[config.mk]
export PLATFORM = ihp-sg13g2
export DESIGN_NAME = grid_char_parser_flat
export DESIGN_NICKNAME = d
export VERILOG_FILES = /design/src/rtl/grid_char_parser_if.sv /design/src/rtl/grid_char_parser.sv /design/src/flat_wrapper.sv
export SDC_FILE = /design/constraint.sdc
export NUM_CORES = 1
export LEC_CHECK = 0
export ABC_AREA = 1
export BUFFER_PORTS_ARGS = -buffer_cell sg13g2_buf_2
export CAP_MARGIN = 30
export CORE_UTILIZATION = 45
export CTS_CLUSTER_SIZE = 6
export DETAILED_ROUTE_END_ITERATION = 8
export PLACE_DENSITY_LB_ADDON = 0.12
export SYNTH_ARGS = -nofsm -noshare
export SYNTH_HDL_FRONTEND = slang
export SYNTH_SLANG_ARGS = --single-unit
[constraint.sdc]
create_clock -name clk -period 2.1 [get_ports clk]
set_clock_uncertainty 0.05 [all_clocks]
set_input_delay 0.21 -clock clk [delete_from_list [all_inputs] [get_ports clk]]
set_output_delay 0.21 -clock clk [all_outputs]
set_load 0.05 [all_outputs]
[src/rtl/grid_char_parser_if.sv]
// Stream bundle for grid_char_parser: ASCII bytes in, one-bit cells out.
// The parser holds the slave view; the source/sink side holds the master view.
interface grid_char_parser_if #(
    parameter int COL_W = 12,
    parameter int ROW_W = 12
);
    logic             s_valid;
    logic             s_ready;
    logic [7:0]       s_data;
    logic             s_last;
    logic             o_valid;
    logic             o_ready;
    logic             o_pix;
    logic             o_eol;
    logic [COL_W-1:0] o_col;
    logic [ROW_W-1:0] o_row;

    modport master (
        output s_valid, s_data, s_last, o_ready,
        input  s_ready, o_valid, o_pix, o_eol, o_col, o_row
    );

    modport slave (
        input  s_valid, s_data, s_last, o_ready,
        output s_ready, o_valid, o_pix, o_eol, o_col, o_row
    );
endinterface

[src/rtl/grid_char_parser.sv]
// ASCII grid to cell stream: measures row width from the first row,
// enforces it on later rows, emits row-terminator beats, flags done/error.
module grid_char_parser #(
    parameter int MAX_WIDTH = 2048,
    parameter int COL_W     = 12,
    parameter int ROW_W     = 12
) (
    input  logic             clk,
    input  logic             rst,
    grid_char_parser_if.slave bus,
    output logic [COL_W-1:0] row_width,
    output logic             width_locked,
    output logic             frame_done,
    output logic             err
);
    typedef enum logic [2:0] {
        S_MEASURE,
        S_STREAM,
        S_FLUSH,
        S_DONE,
        S_ERR
    } state_e;

    localparam logic [COL_W-1:0] MAX_C = COL_W'(MAX_WIDTH);

    state_e           state_q, state_d;
    logic [COL_W-1:0] col_q, col_d;
    logic [COL_W-1:0] rw_q, rw_d;
    logic             lock_q, lock_d;
    logic [ROW_W-1:0] row_q, row_d;
    logic             pend_q, pend_d;
    logic             ov_q, ov_d;
    logic             pix_q, pix_d;
    logic             eol_q, eol_d;
    logic [COL_W-1:0] ocol_q, ocol_d;
    logic [ROW_W-1:0] orow_q, orow_d;

    logic             drain, run, acc;
    logic             is_one, is_zero, is_nl, is_cr;
    logic             bad, eol_hit;
    logic [COL_W-1:0] col_nx;
    logic [ROW_W-1:0] row_inc;

    assign drain   = !ov_q || bus.o_ready;
    assign run     = (state_q == S_MEASURE) || (state_q == S_STREAM);
    // terminal states keep draining the source so it never stalls
    assign bus.s_ready = !rst && ((run && drain) ||
                                  (state_q == S_DONE) ||
                                  (state_q == S_ERR));
    assign acc     = bus.s_valid && bus.s_ready;

    assign is_one  = bus.s_data == 8'h40;
    assign is_zero = bus.s_data == 8'h2E;
    assign is_nl   = bus.s_data == 8'h0A;
    assign is_cr   = bus.s_data == 8'h0D;
    assign row_inc = (&row_q) ? row_q : row_q + ROW_W'(1);

    always_ff @(posedge clk) begin
        if (rst) begin
            state_q <= S_MEASURE;
            col_q   <= '0;
            rw_q    <= '0;
            lock_q  <= 1'b0;
            row_q   <= '0;
            pend_q  <= 1'b0;
            ov_q    <= 1'b0;
            pix_q   <= 1'b0;
            eol_q   <= 1'b0;
            ocol_q  <= '0;
            orow_q  <= '0;
        end else begin
            state_q <= state_d;
            col_q   <= col_d;
            rw_q    <= rw_d;
            lock_q  <= lock_d;
            row_q   <= row_d;
            pend_q  <= pend_d;
            ov_q    <= ov_d;
            pix_q   <= pix_d;
            eol_q   <= eol_d;
            ocol_q  <= ocol_d;
            orow_q  <= orow_d;
        end
    end

    always_comb begin
        state_d = state_q;
        col_d   = col_q;
        rw_d    = rw_q;
        lock_d  = lock_q;
        row_d   = row_q;
        pend_d  = pend_q;
        ov_d    = ov_q && !bus.o_ready;
        pix_d   = pix_q;
        eol_d   = eol_q;
        ocol_d  = ocol_q;
        orow_d  = orow_q;
        bad     = 1'b0;
        eol_hit = 1'b0;
        col_nx  = col_q;

        unique case (state_q)
            S_MEASURE, S_STREAM: begin
                if (acc) begin
                    if (is_one || is_zero) begin
                        if ((state_q == S_MEASURE) ? (col_q == MAX_C)
                                                   : (col_q == rw_q)) begin
                            bad = 1'b1;
                        end else begin
                            ov_d   = 1'b1;
                            pix_d  = is_one;
                            eol_d  = 1'b0;
                            ocol_d = col_q;
                            orow_d = row_q;
                            col_nx = col_q + COL_W'(1);
                        end
                    end else if (is_nl) begin
                        // a newline on an empty row is a blank line: dropped
                        if (col_q != '0) begin
                            if (state_q == S_STREAM && col_q != rw_q) begin
                                bad = 1'b1;
                            end else begin
                                eol_hit = 1'b1;
                                ov_d    = 1'b1;
                                pix_d   = 1'b0;
                                eol_d   = 1'b1;
                                ocol_d  = col_q;
                                orow_d  = row_q;
                                col_nx  = '0;
                                row_d   = row_inc;
                                rw_d    = col_q;
                                lock_d  = 1'b1;
                                state_d = S_STREAM;
                            end
                        end
                    end else if (!is_cr) begin
                        bad = 1'b1;
                    end

                    col_d = col_nx;

                    if (bad) begin
                        state_d = S_ERR;
                    end else if (bus.s_last) begin
                        pend_d = 1'b0;
                        if (eol_hit) begin
                            state_d = S_FLUSH;
                        end else if (col_nx == '0) begin
                            state_d = drain ? S_DONE : S_FLUSH;
                        end else if (state_q == S_MEASURE ||
                                     col_nx == rw_q) begin
                            state_d = S_FLUSH;
                            pend_d  = 1'b1;
                        end else begin
                            state_d = S_ERR;
                        end
                    end
                end
            end
            S_FLUSH: begin
                // pend_q: a synthetic row terminator is still owed
                if (pend_q) begin
                    if (drain) begin
                        ov_d   = 1'b1;
                        pix_d  = 1'b0;
                        eol_d  = 1'b1;
                        ocol_d = col_q;
                        orow_d = row_q;
                        col_d  = '0;
                        row_d  = row_inc;
                        rw_d   = col_q;
                        lock_d = 1'b1;
                        pend_d = 1'b0;
                    end
                end else if (drain) begin
                    state_d = S_DONE;
                end
            end
            S_DONE: begin
            end
            S_ERR: begin
            end
        endcase
    end

    assign bus.o_valid   = ov_q;
    assign bus.o_pix     = pix_q;
    assign bus.o_eol     = eol_q;
    assign bus.o_col     = ocol_q;
    assign bus.o_row     = orow_q;
    assign row_width     = rw_q;
    assign width_locked  = lock_q;
    assign frame_done    = state_q == S_DONE;
    assign err           = state_q == S_ERR;
endmodule

[src/flat_wrapper.sv]
// flat-port wrapper written by rule: the top's interface ports become plain ports
module grid_char_parser_flat 
#(
    parameter int MAX_WIDTH = 2048,
    parameter int COL_W     = 12,
    parameter int ROW_W     = 12
)
  (clk, rst, row_width, width_locked, frame_done, err, bus_s_valid, bus_s_data, bus_s_last, bus_o_ready, bus_s_ready, bus_o_valid, bus_o_pix, bus_o_eol, bus_o_col, bus_o_row);
  grid_char_parser_if #(.COL_W(COL_W), .ROW_W(ROW_W)) bus_i ();
  input  logic clk;
  input  logic rst;
  output logic [COL_W-1:0] row_width;
  output logic width_locked;
  output logic frame_done;
  output logic err;
  input wire logic [$bits(bus_i.s_valid)-1:0] bus_s_valid;
  input wire logic [$bits(bus_i.s_data)-1:0] bus_s_data;
  input wire logic [$bits(bus_i.s_last)-1:0] bus_s_last;
  input wire logic [$bits(bus_i.o_ready)-1:0] bus_o_ready;
  output wire logic [$bits(bus_i.s_ready)-1:0] bus_s_ready;
  output wire logic [$bits(bus_i.o_valid)-1:0] bus_o_valid;
  output wire logic [$bits(bus_i.o_pix)-1:0] bus_o_pix;
  output wire logic [$bits(bus_i.o_eol)-1:0] bus_o_eol;
  output wire logic [$bits(bus_i.o_col)-1:0] bus_o_col;
  output wire logic [$bits(bus_i.o_row)-1:0] bus_o_row;
  assign bus_i.s_valid = bus_s_valid;
  assign bus_i.s_data = bus_s_data;
  assign bus_i.s_last = bus_s_last;
  assign bus_i.o_ready = bus_o_ready;
  assign bus_s_ready = bus_i.s_ready;
  assign bus_o_valid = bus_i.o_valid;
  assign bus_o_pix = bus_i.o_pix;
  assign bus_o_eol = bus_i.o_eol;
  assign bus_o_col = bus_i.o_col;
  assign bus_o_row = bus_i.o_row;
  grid_char_parser #(.MAX_WIDTH(MAX_WIDTH), .COL_W(COL_W), .ROW_W(ROW_W)) u_core (.clk(clk), .rst(rst), .bus(bus_i), .row_width(row_width), .width_locked(width_locked), .frame_done(frame_done), .err(err));
endmodule
**Word level (Yosys, flattened, before mapping)**

Cells that the tools add are included.

- Register bits: 68
- Output and inout bits: 43
- Word-level logic and storage cells: 177
- Input port bits: 13

- Eq/ne operators: 30
- Multiplexer cells: 109
- Reductions and logical operators: 25
- $add $sub $neg: 2

Operator list:

| cell | number |
|---|---|
| $mux W12 | 36 |
| $pmux W12 S2 | 5 |
| $mux W1 | 50 |
| $mux W3 | 12 |
| $add A12 B1 Y12 const B | 2 |
| $eq A12 B12 Y1 | 2 |
| $reduce_and A8 Y1 | 3 |
| $eq A8 B4 Y1 const B | 2 |
| $eq A12 B12 Y1 const B | 1 |
| $logic_not A12 Y1 | 1 |
| $ne A12 B12 Y1 | 1 |
| $reduce_and A12 Y1 | 1 |
| $reduce_bool A12 Y1 | 1 |
| $ne A2 B1 Y1 const B | 5 |
| $ne A2 B2 Y1 const B | 5 |
| $pmux W1 S2 | 5 |
| $eq A8 B6 Y1 const B | 1 |
| $eq A8 B7 Y1 const B | 1 |
| $ne A4 B2 Y1 const B | 2 |
| $ne A4 B4 Y1 const B | 2 |
| $reduce_and A4 Y1 | 2 |
| $eq A3 B2 Y1 const B | 2 |
| $logic_or A1 B1 Y1 | 6 |
| $ne A3 B1 Y1 const B | 2 |
| 10 further kinds | 16 |

**Depth between registers and ports, before layout**

Gate-level depths: netlist of the first run.

- Depth in word-level cells: 18
- Gate-level depth with buffers: 25
- Gate-level depth less buffers: 23

**Worst setup path before layout of the first run**

No wires, ideal clock.

- Path kind: reg-to-reg
- Start point: reg u_core.state_q[2]
- End point: reg u_core.row_q[9]
- Slack: -0.435 ns
- Period minus slack after synthesis: 2.535 ns
- Path buffers: 2
- Required time: 1.928 ns
- Arrival time: 2.363 ns
- Cell stages (with the launch flop): 19
- Setup time: 0.122 ns
- Cell sequence: dfrbpq_1 -> inv_1 -> nor3_1 -> nor2_1 -> a21oi_1 -> nand3_1 -> buf_1 -> nand2_1 -> nand2_1 -> buf_4 -> inv_1 -> nand2_2 -> nor2b_2 -> nand2_1 -> nor2_2 -> nand2_1 -> nor2_1 -> o21ai_1 -> nor2_1

- Elaborated cells between the ends (all ways): 23
- Those cells by class: eq/ne (11); mux (1); reduce/logical (11)

RTL lines:

| item | RTL line | text |
|---|---|---|
| start, declared | grid_char_parser.sv:26 | `state_e state_q, state_d;` |
| start signal, assigned | grid_char_parser.sv:72 | `state_q <= state_d;` |
| $eq A3 B3 Y1 | - |  |
| named net err | flat_wrapper.sv:15 | `output logic err;` |
| $logic_or A1 B1 Y1 | grid_char_parser.sv:48 | `(state_q == S_DONE) \|\|` |
| $logic_and A1 B1 Y1 | grid_char_parser.sv:47 | `assign bus.s_ready = !rst && ((run && drain) \|\|` |
| named net bus_s_ready | flat_wrapper.sv:20 | `output wire logic [$bits(bus_i.s_ready)-1:0] bus_s_ready;` |
| $logic_and A1 B1 Y1 | grid_char_parser.sv:50 | `assign acc = bus.s_valid && bus.s_ready;` |
| $ne A2 B1 Y1 (no line) | - |  |
| $reduce_and A8 Y1 (no line) | - |  |
| end signal, assigned | grid_char_parser.sv:76 | `row_q <= row_d;` |
| end, declared | grid_char_parser.sv:30 | `logic [ROW_W-1:0] row_q, row_d;` |

The timed path passes the listed nets, and every way through them passes these cells.
A chain may end at the register's enable or synchronous reset.

**Final worst setup path of the first run**

- Start point: reg u_core.rw_q[4] (netlist: u_core.row_width[4])
- End point: reg u_core.pend_q

- Word-level cells in the longest chain between the ends: 17
- Elaborated cells between the ends (all ways): 36
- Those cells by class: eq/ne (4); mux (28); reduce/logical (4)

RTL lines:

| item | RTL line | text |
|---|---|---|
| start, declared | grid_char_parser.sv:28 | `logic [COL_W-1:0] rw_q, rw_d;` |
| start signal, assigned | grid_char_parser.sv:74 | `rw_q <= rw_d;` |
| $ne A12 B12 Y1 | grid_char_parser.sv:120 | `if (state_q == S_STREAM && col_q != rw_q) begin` |
| $logic_and A1 B1 Y1 | grid_char_parser.sv:120 |  |
| $mux W12 | grid_char_parser.sv:120 |  |
| $mux W12 | grid_char_parser.sv:119 | `if (col_q != '0) begin` |
| $mux W12 | grid_char_parser.sv:117 | `end else if (is_nl) begin` |
| $mux W12 | grid_char_parser.sv:105 | `if (is_one \|\| is_zero) begin` |
| $mux W12 | grid_char_parser.sv:104 | `if (acc) begin` |
| $mux W12 | grid_char_parser.sv:102 | `unique case (state_q)` |
| $eq A12 B12 Y1 | grid_char_parser.sv:151 | `col_nx == rw_q) begin` |
| $logic_or A1 B1 Y1 | grid_char_parser.sv:150 | `end else if (state_q == S_MEASURE \|\|` |
| $mux W1 | grid_char_parser.sv:150 |  |
| $mux W1 | grid_char_parser.sv:148 | `end else if (col_nx == '0) begin` |
| $mux W1 | grid_char_parser.sv:146 | `if (eol_hit) begin` |
| $mux W1 | grid_char_parser.sv:144 | `end else if (bus.s_last) begin` |
| $mux W1 | grid_char_parser.sv:142 | `if (bad) begin` |
| $mux W1 | grid_char_parser.sv:104 |  |
| $pmux W1 S2 | grid_char_parser.sv:102 |  |
| end signal, assigned | grid_char_parser.sv:77 | `pend_q <= pend_d;` |
| end, declared | grid_char_parser.sv:31 | `logic pend_q, pend_d;` |

Several ways; a longest one is shown, not always the timed one. The select of a mux whose other input is x is not followed.

==> results of run 1 <==
==> sequential cells by signal (all words and copies together) (netlist names) <==
register and cells:
u_core.width_locked 1, u_core.state_q 3, u_core.pend_q 1, u_core.col_q 12, u_core.bus.o_valid 1, u_core.row_q 12, u_core.bus.o_col 12, u_core.bus.o_row 12
u_core.row_width 12, u_core.bus.o_pix 1, u_core.bus.o_eol 1
==> Yosys cell counts (all sizes together) <==
cell and instances:
nand2 116, dfrbpq 68, inv 65, a21oi 58, o21ai 53, nor2 51
nand3 36, buf 34, nor3 21, nand4 10, nor2b 7, a22oi 5
xnor2 5, nand2b 4, nor4 3, a21o 2, a221oi 1, and2 1
and4 1, tiehi 1
==> through the flow <==
step,std cells,setup TNS (ns)
after global routing,825,-1.19
after detailed placement,769,-0.334
after CTS,815,-0.00227
final,825,-0.247
after global placement,769,-0.161
after floorplan,609,0
==> metal layers <==
metal / vias up / wire length (um) / track usage, %
Metal3: 161 / 6890 / 13.6
Metal1: 2320 / - / -
Metal5: - / 23 / 0
Metal4: 2 / 914 / 0.155
Metal2: 1965 / 9100 / 23.3
==> cell type report <==
class	count	area share, %
timing repair buffer	221	18.3
multi-input combinational	374	34.2
sequential	68	34.0
clock inverter	12	0.662
tie	68	5.00
inverter	65	3.84
clock buffer	17	3.97
==> power by group through the flow <==
stage / combinational, mW / sequential, mW / clock (mW)
finish: 0.643 / 1.90 / 0.982
global route: 0.701 / 1.91 / 1.08
CTS: 0.611 / 1.90 / 1.00
detailed placement: 0.587 / 1.92 / 0
global placement: 0.579 / 1.92 / 0
floorplan: 0.275 / 2.03 / 0
==> worst register-to-register path: stages, from the launching register on <==
cell and delay, ns:
dfrbpq_2 0.20, inv_2 0.04, o21ai_1 0.15, nor3_2 0.09
nand2_1 0.06, nand2_2 0.05, nand2_2 0.04, nand4_1 0.20
nor3_2 0.14, buf_2 0.11, nand4_1 0.17, nand2_1 0.11
nand2_2 0.07, xnor2_1 0.10, nor2_1 0.08, nand3_1 0.10
nand2_1 0.07, nand4_1 0.13, a21oi_1 0.11
==> worst max path at each step <==
| stage | startpoint | end | slack [ns] | depth (start not counted) |
|---|---|---|---|---|
| final | u_core.row_width[4] | u_core.pend_q | -0.10 | 18 |
| after global routing | u_core.row_width[4] | u_core.pend_q | -0.29 | 18 |
| after CTS | u_core.row_width[9] | u_core.pend_q | -0.002 | 23 |
| after detailed placement | u_core.row_width[6] | u_core.pend_q | -0.13 | 20 |
| after global placement | u_core.row_width[6] | u_core.pend_q | -0.07 | 22 |
| after floorplan | u_core.state_q[1] | u_core.row_q[9] | 0.006 | 18 |
==> kinds of logic after synthesis <==
group | after synthesis | synth area share, %
other cells | 1 | 0.100
simple gates | 250 | 28.2
flops | 68 | 45.9
compound gates | 119 | 15.2
buf+inv | 99 | 9.63
xor+xnor | 5 | 1.00
==> timing repair <==
| item | CTS | global route |
|---|---|---|
| setup buffers | 18 | 12 |
| pin swaps | 22 | 29 |
| endpoints found under the setup margin | 5 | 46 |
| resized for setup | 26 | 33 |
==> summary.txt, run 1 <==
total power draw: 3.53 mW
Slew HR: 90.7%
RePlAce Congestion: 0.489
DR WL/cell: 20.5 um
post-route design area: 0.00986 mm2
# setup viols final: 4
Place WS: -0.135 ns
FMAX: 454 MHz
Crit Reg-Reg Endpoint: u_core.pend_q
clock sink count: 68
initial antenna violation count: 0
R2R setup slack: -0.10 ns
Antenna diodes: 0
Initial Util: 45.9%
Hold Path Stages: 4
measured slew at the worst slew-check pin: 0.232 ns
Iter 0 DRT Violations: 343
Internal: 2.68 mW
sequential share of the synthesized area: 45.9%
placed cell areas: 0.00900 mm2
YS warnings: 1
Hold Crit Start: bus_s_last
share of layout cells above drive strength 1: 19.5%
Tot GR Track Use: 8.99%
crit end category: register
Hold WS: 0.117 ns
Slew Limit Fails: 0
Cells after Synth: 542
fillers: 872
tap cell count: 0
syn_area_per_cell: 13.4 um2
first-pass GRT wire length: 27.1 mm
power share of the sequential group: 53.9%
die footprint: 0.0262 mm2
clock latency on the worst-skew pair: 0.33 ns
Crit Path Max Fanout: 3
critical path buffer and inverter count: 2
Root Buffer: buf_4
nets: 828
worst stage delay on the critical path: 0.20 ns
Min-Delay Path Class: primary input to register
Worst R2R Path Depth: 18
worst flop-to-flop path startpoint: u_core.row_width[4]
Setup WS post-layout: -0.103 ns
Final Cycle Share: 105%
Max Cap Viol: 0
Util after Layout: 62.4%
CTS tree: built
top post-synthesis cells by area: dfrbpq_1 (46%), nand2_1 (11%), a21oi_1 (7.3%)
CTS max path bufs: 2
fin crit period: 2.20 ns
drc violations: 0
crit path cell chain: inv_2 -> o21ai_1 -> nor3_2 -> nand2_1 -> nand2_2 -> nand2_2 -> nand4_1 -> nor3_2 -> buf_2 -> nand4_1 -> nand2_1 -> nand2_2 -> xnor2_1 -> nor2_1 -> nand3_1 -> nand2_1 -> nand4_1 -> a21oi_1
critical path class: register to register
Hold EP: u_core.state_q[0]
Crit-path slowest cell: dfrbpq_2
Seq. cell area: 0.00336 mm2
area grow syn2layout: 35.9%
HPWL after DPL: 13.2 mm
commonest cells after routing, fill and taps aside: buf_1 (150), nand2_1 (90), tiehi (68)
share of the synthesized area in the top cell type: 45.9%
Via Count: 4448
DR pass1 iterations: 5
Net Sw Frac: 24.0%
footprint of the multi-input gates: 0.00338 mm2
total congestion overflow: 0
I/O pins: 56
die span in y: 162 um
I/O Buffers: 55
Hold Buf Count CTS: 0
CTS buffer count: 17
Critical Path RT: 2.24 ns
kind of cell adding the most delay to the critical path: simple AND/OR/NAND/NOR gates
Std-Cell Rows: 33
DR vias/cell: 5.39
Arr. time, crit path: 2.34 ns
most common cell after layout, fill and taps aside: buf_1
clock power share: 27.8%
leading area contributor after synthesis: dfrbpq_1
antenna-violating nets left: 0
RSZ-0062 raised after global routing: true
Leak Pwr: 419 nW
vias in the first global route: 4373
Peak supply drop: 7.58 mV
largest net degree at the start of global routing: 17
combinational power share: 18.2%
Hold Vio Cnt, Final: 0
Die Width: 162 um
Post-Synthesis Cell Area: 0.00726 mm2
count of cell types in the netlist: 30
CTS clock-pin slew for the worst setup and hold paths: 0.03 ns
H-tree level count: 4
status: finished, violations left
failing checks: fanout limit, setup timing
startpoint types: register
Synth Register Bits: 68
P per Cell Area: 358 mW/mm2
Core Area: 0.0158 mm2
max-fanout violation count: 1
NetSw: 0.848 mW
total wire length: 16.9 mm
No activity file was read; power rests on OpenSTA's default activity.
==> inputs of run 2 (changes only) <==
--- a/config.mk
+++ b/config.mk
@@ -8,3 +8,3 @@
 export ABC_AREA = 1
-export BUFFER_PORTS_ARGS = -buffer_cell sg13g2_buf_2
+export ABC_CLOCK_PERIOD_IN_PS = 2100
 export CAP_MARGIN = 30
@@ -13,2 +13,3 @@
 export DETAILED_ROUTE_END_ITERATION = 8
+export DONT_BUFFER_PORTS = 1
 export PLACE_DENSITY_LB_ADDON = 0.12
==> constraint.sdc (replaced) <==
create_clock -name clk -period 2.1 [get_ports clk]
set_clock_uncertainty 0.05 [all_clocks]
set_input_delay 0.105 -clock clk [delete_from_list [all_inputs] [get_ports clk]]
set_output_delay 0.105 -clock clk [all_outputs]
set_load 0.05 [all_outputs]
==> run 2 against run 1 <==
- the flow finishes with violations (hold timing, fanout limit, setup timing)
- hold slack worse by 0.34 ns
- routed wire length rose by 4.4%
- die area did not move
- global-route usage increased by 0.15 points
- first-iteration DRC count decreased by 24%
- design area rose by 0.44%
- core utilization rose by 0.28 points
- clock power is 0.6% lower
- register-to-register slack improved by 0.05 ns
- non-clock buffer count is 29 lower
- via count fell by 1.1%
- setup slack better by 0.049 ns
- highest routed layer unchanged
==> summary.txt, run 2 (synthesis gave the netlist of run 1 again) <==
DR vias/cell: 5.53
first-pass GRT wire length: 27.0 mm
DR pass1 iterations: 4
failing checks: hold timing, fanout limit, setup timing
Peak supply drop: 6.87 mV
Metal4 Wirelength: 985 um
P per Cell Area: 354 mW/mm2
Hold Path Stages: 1
Die Width: 162 um
share of layout cells above drive strength 1: 18.6%
Initial Util: 45.9%
Setup WS post-layout: -0.0533 ns
Seq. cell area: 0.00337 mm2
startpoint types: register
Hold Vio Cnt, Final: 17
critical path class: register to register
clock sink count: 68
Setup TNS: -0.103 ns
RSZ-0062 raised after global routing: true
antenna-violating nets left: 0
Leak Pwr: 418 nW
CTS tree: built
fillers: 868
Crit Reg-Reg Endpoint: u_core.pend_q
Crit Path Max Fanout: 4
crit path to: u_core.pend_q
Slew Limit Fails: 0
die span in y: 162 um
Slew HR: 88.4%
Final Cycle Share: 103%
measured slew at the worst slew-check pin: 0.291 ns
Max Cap Viol: 0
CTS max path bufs: 2
CTS clock-pin slew for the worst setup and hold paths: 0.04 ns
Antenna diodes: 0
I/O Buffers: 0
clock latency on the worst-skew pair: 0.34 ns
placed insts: 715
tap cell count: 0
total congestion overflow: 0
Hold Buf Count CTS: 16
Metal3 wire len: 7.07 mm
worst flop-to-flop path startpoint: u_core.col_q[5]
vias in the first global route: 4199
Worst R2R Path Depth: 25
status: finished, violations left
Critical Path RT: 2.26 ns
CP startpoint: u_core.col_q[5]
Tot GR Track Use: 9.14%
largest net degree at the start of global routing: 32
DR WL/cell: 22.2 um
placed cell areas: 0.00853 mm2
die footprint: 0.0262 mm2
RePlAce Congestion: 0.480
initial antenna violation count: 0
Cell Count, Final, Fillers Out: 796
commonest cells after routing, fill and taps aside: buf_1 (152), nand2_1 (80), tiehi (68)
R2R setup slack: -0.05 ns
FMAX: 464 MHz
Crit-path slowest cell: dfrbpq_2
Util after Layout: 62.7%
fin crit period: 2.15 ns
wl on Metal2: 9.62 mm
area grow syn2layout: 36.5%
post-route design area: 0.00991 mm2
worst stage delay on the critical path: 0.20 ns
Hold WS: -0.225 ns
crit-path most repeated cell: nand2_2
Min-Delay Path Class: primary input to register
Root Buffer: buf_4
nets: 799
Via Count: 4400
I/O pins: 56
footprint of the multi-input gates: 0.00347 mm2
Std-Cell Rows: 33
total wire length: 17.7 mm
crit end category: register
# setup viols final: 3
max-fanout violation count: 1
HPWL after DPL: 13.4 mm
H-tree level count: 4
Iter 0 DRT Violations: 259
most common cell after layout, fill and taps aside: buf_1
drc violations: 0
Core Area: 0.0158 mm2
Arr. time, crit path: 2.31 ns
CTS buffer count: 17
run 2: area by class of cell:
type / instances / area share [%]
clock buffers: 17 / 3.96
clock inverters: 12 / 0.659
inverters: 65 / 4.08
flip-flops and latches: 68 / 34.0
multi-input cells: 374 / 35.0
tie cells: 68 / 4.98
repair buffers: 192 / 17.3
run 2: how the worst min path moves through the flow:
stage / start / endpoint
global route: rst / u_core.state_q[2]
global placement: rst / u_core.state_q[2]
floorplan: bus_s_last / u_core.state_q[0]
detailed placement: rst / u_core.col_q[8]
finish: rst / u_core.state_q[2]
CTS: rst / u_core.state_q[2]
run 2: timing repair:
item,CTS,global route
resized for setup,37,72
setup endpoints to repair,28,59
endpoints found under the hold margin,36,17
setup buffers,15,23
pin swaps,18,31
run 2: routing by layer:
metal   global-route usage, %  vias up  share of wire (%)
Metal1                      -     2254                  -
Metal2                   24.4     1961                 54
Metal3                   13.4      183                 40
Metal4                      0        2                5.6
Metal5                      0        -              0.017
run 2: power breakdown:
group | switching, mW | total [mW] | internal, mW
registers | 0.116 | 1.99 | 1.87
clock network | 0.384 | 0.976 | 0.591
logic | 0.339 | 0.551 | 0.211
total | 0.840 | 3.51 | 2.67
run 2: worst max-delay path: cells and delay by family (launching register included):
family / cells / cell delay (ns)
AOI/OAI and AO/OA: 2 / 0.17
xor gates and xnor gates: 1 / 0.09
buffers and inverters: 4 / 0.32
DFF: 1 / 0.20
and+or+nand+nor: 18 / 1.17
run 2: through the flow:
stage                     total power [mW]  setup WS (ns)
after global placement                2.44        -0.0816
final                                 3.51        -0.0533
after detailed placement              2.45         -0.176
after floorplan                       2.30        0.00598
after CTS                             3.47        -0.0396
after global routing                  3.65         -0.221
==> inputs of run 3 (changes only) <==
CORE_UTILIZATION = 35   (was 45)
==> run 3 against run 2 <==
- the flow still finishes with violations (hold timing, fanout limit, setup timing)
- routed wire length is 0.63% lower
- critical path depth is 4 lower
- register-to-register slack worse by 0.02 ns
==> summary.txt, run 3 (synthesis gave the netlist of run 1 again) <==
Place WS: -0.259 ns
total wire length: 17.6 mm
fin crit period: 2.17 ns
HPWL after DPL: 13.6 mm
die span in y: 179 um
Cell Count, Final, Fillers Out: 774
area grow syn2layout: 36.2%
Die Width: 179 um
Hold Buf Count CTS: 13
total congestion overflow: 0
Arr. time, crit path: 2.29 ns
nets: 777
measured slew at the worst slew-check pin: 0.274 ns
Util after Layout: 49.2%
Peak supply drop: 11.4 mV
share of layout cells above drive strength 1: 16.1%
initial antenna violation count: 0
startpoint types: register
Antenna diodes: 0
Slew Limit Fails: 0
critical path class: register to register
Hold Vio Cnt, Final: 20
Initial Util: 36.2%
# setup viols final: 4
Iter 0 DRT Violations: 262
commonest cells after routing, fill and taps aside: buf_1 (139), nand2_1 (85), tiehi (68)
die footprint: 0.0320 mm2
CTS tree: built
CTS buffer count: 17
placed cell areas: 0.00851 mm2
CTS clock-pin slew for the worst setup and hold paths: 0.03 ns
DR WL/cell: 22.7 um
most common cell after layout, fill and taps aside: buf_1
Core Area: 0.0201 mm2
vias in the first global route: 4169
placed insts: 716
Setup WS post-layout: -0.0736 ns
Min-Delay Path Class: primary input to register
H-tree level count: 4
largest net degree at the start of global routing: 32
fillers: 1238
max-fanout violation count: 1
post-route design area: 0.00988 mm2
Crit Path Max Fanout: 3
failing checks: hold timing, fanout limit, setup timing
I/O Buffers: 0
clock sink count: 68
DR vias/cell: 5.40
clock latency on the worst-skew pair: 0.29 ns
Critical Path RT: 2.22 ns
FMAX: 460 MHz
Root Buffer: buf_8
crit end category: register
R2R setup slack: -0.07 ns
I/O pins: 56
tap cell count: 0
CTS max path bufs: 2
Via Count: 4179
Tot GR Track Use: 7.54%
DR pass1 iterations: 4
RSZ-0062 raised after global routing: true
drc violations: 0
Hold WS: -0.182 ns
first-pass GRT wire length: 27.2 mm
P per Cell Area: 421 mW/mm2
Leak Pwr: 683 nW
Std-Cell Rows: 37
antenna-violating nets left: 0
Final Cycle Share: 104%
Max Cap Viol: 0
RePlAce Congestion: 0.474
status: finished, violations left
Slew HR: 89.1%
[run 3: worst max-delay path, cell delays in order (launching register included)]
cell and delay, ns:
dfrbpq_2 0.19, buf_2 0.09, nor2_2 0.05, nand3_1 0.12, nand2_1 0.07, nand3_1 0.10
nor2b_2 0.07, nand2_2 0.08, nand4_1 0.06, buf_4 0.11, buf_1 0.10, nand2_2 0.07
xnor2_1 0.08, nand2_1 0.08, nor2b_2 0.09, nand2_2 0.06, nor2_2 0.07, nor2b_2 0.12
nand3_1 0.12, nand2_1 0.08, nand4_1 0.11, a21oi_1 0.09
[run 3: cell type report]
| cell class | instances | area [um2] | area share [%] |
|---|---|---|---|
| multi-input combinational | 374 | 3420 | 34.6 |
| clock inverter | 12 | 65.3 | 0.661 |
| inverter | 65 | 383 | 3.87 |
| clock buffer | 17 | 749 | 7.58 |
| sequential | 68 | 3360 | 34.0 |
| timing repair buffer | 170 | 1410 | 14.3 |
| tie | 68 | 494 | 4.99 |
[run 3: power by group]
part / total, mW / switching [mW] / internal (mW)
logic: 0.530 / 0.335 / 0.195
registers: 1.99 / 0.115 / 1.87
clock network: 1.64 / 0.487 / 1.16
[run 3: metrics by stage]
stage,hold slack [ns],setup TNS (ns),power [mW]
after floorplan,0.200,0,2.30
after global placement,0.128,-3.84,2.45
after detailed placement,0.128,-3.13,2.46
after CTS,-0.187,-0.00557,4.16
after global routing,-0.191,-0.799,4.31
final,-0.182,-0.166,4.16
[run 3: layer usage]
layer | up-vias | GRT usage, % | routed length, um
Metal1 | 2219 | - | -
Metal2 | 1863 | 18.7 | 9520
Metal3 | 95 | 12.0 | 7450
Metal4 | 2 | 0.0985 | 590
Metal5 | - | 0 | 1
[run 3: final timing paths]
check                        from                   to  cells past startpoint
hold reg to reg   u_core.row_q[1]  u_core.bus.o_row[1]                      2
setup reg to reg  u_core.col_q[1]        u_core.pend_q                     21
setup / recovery  u_core.col_q[1]        u_core.pend_q                     21
hold / removal                rst    u_core.state_q[2]                      1
[run 3: repair_timing]
item                                   4_1_cts  5_1_grt
endpoints found under the hold margin       31       20
setup endpoints to repair                   36       55
gates resized for setup                     34       44
setup buffers                               10       10
pin swaps                                   11       29
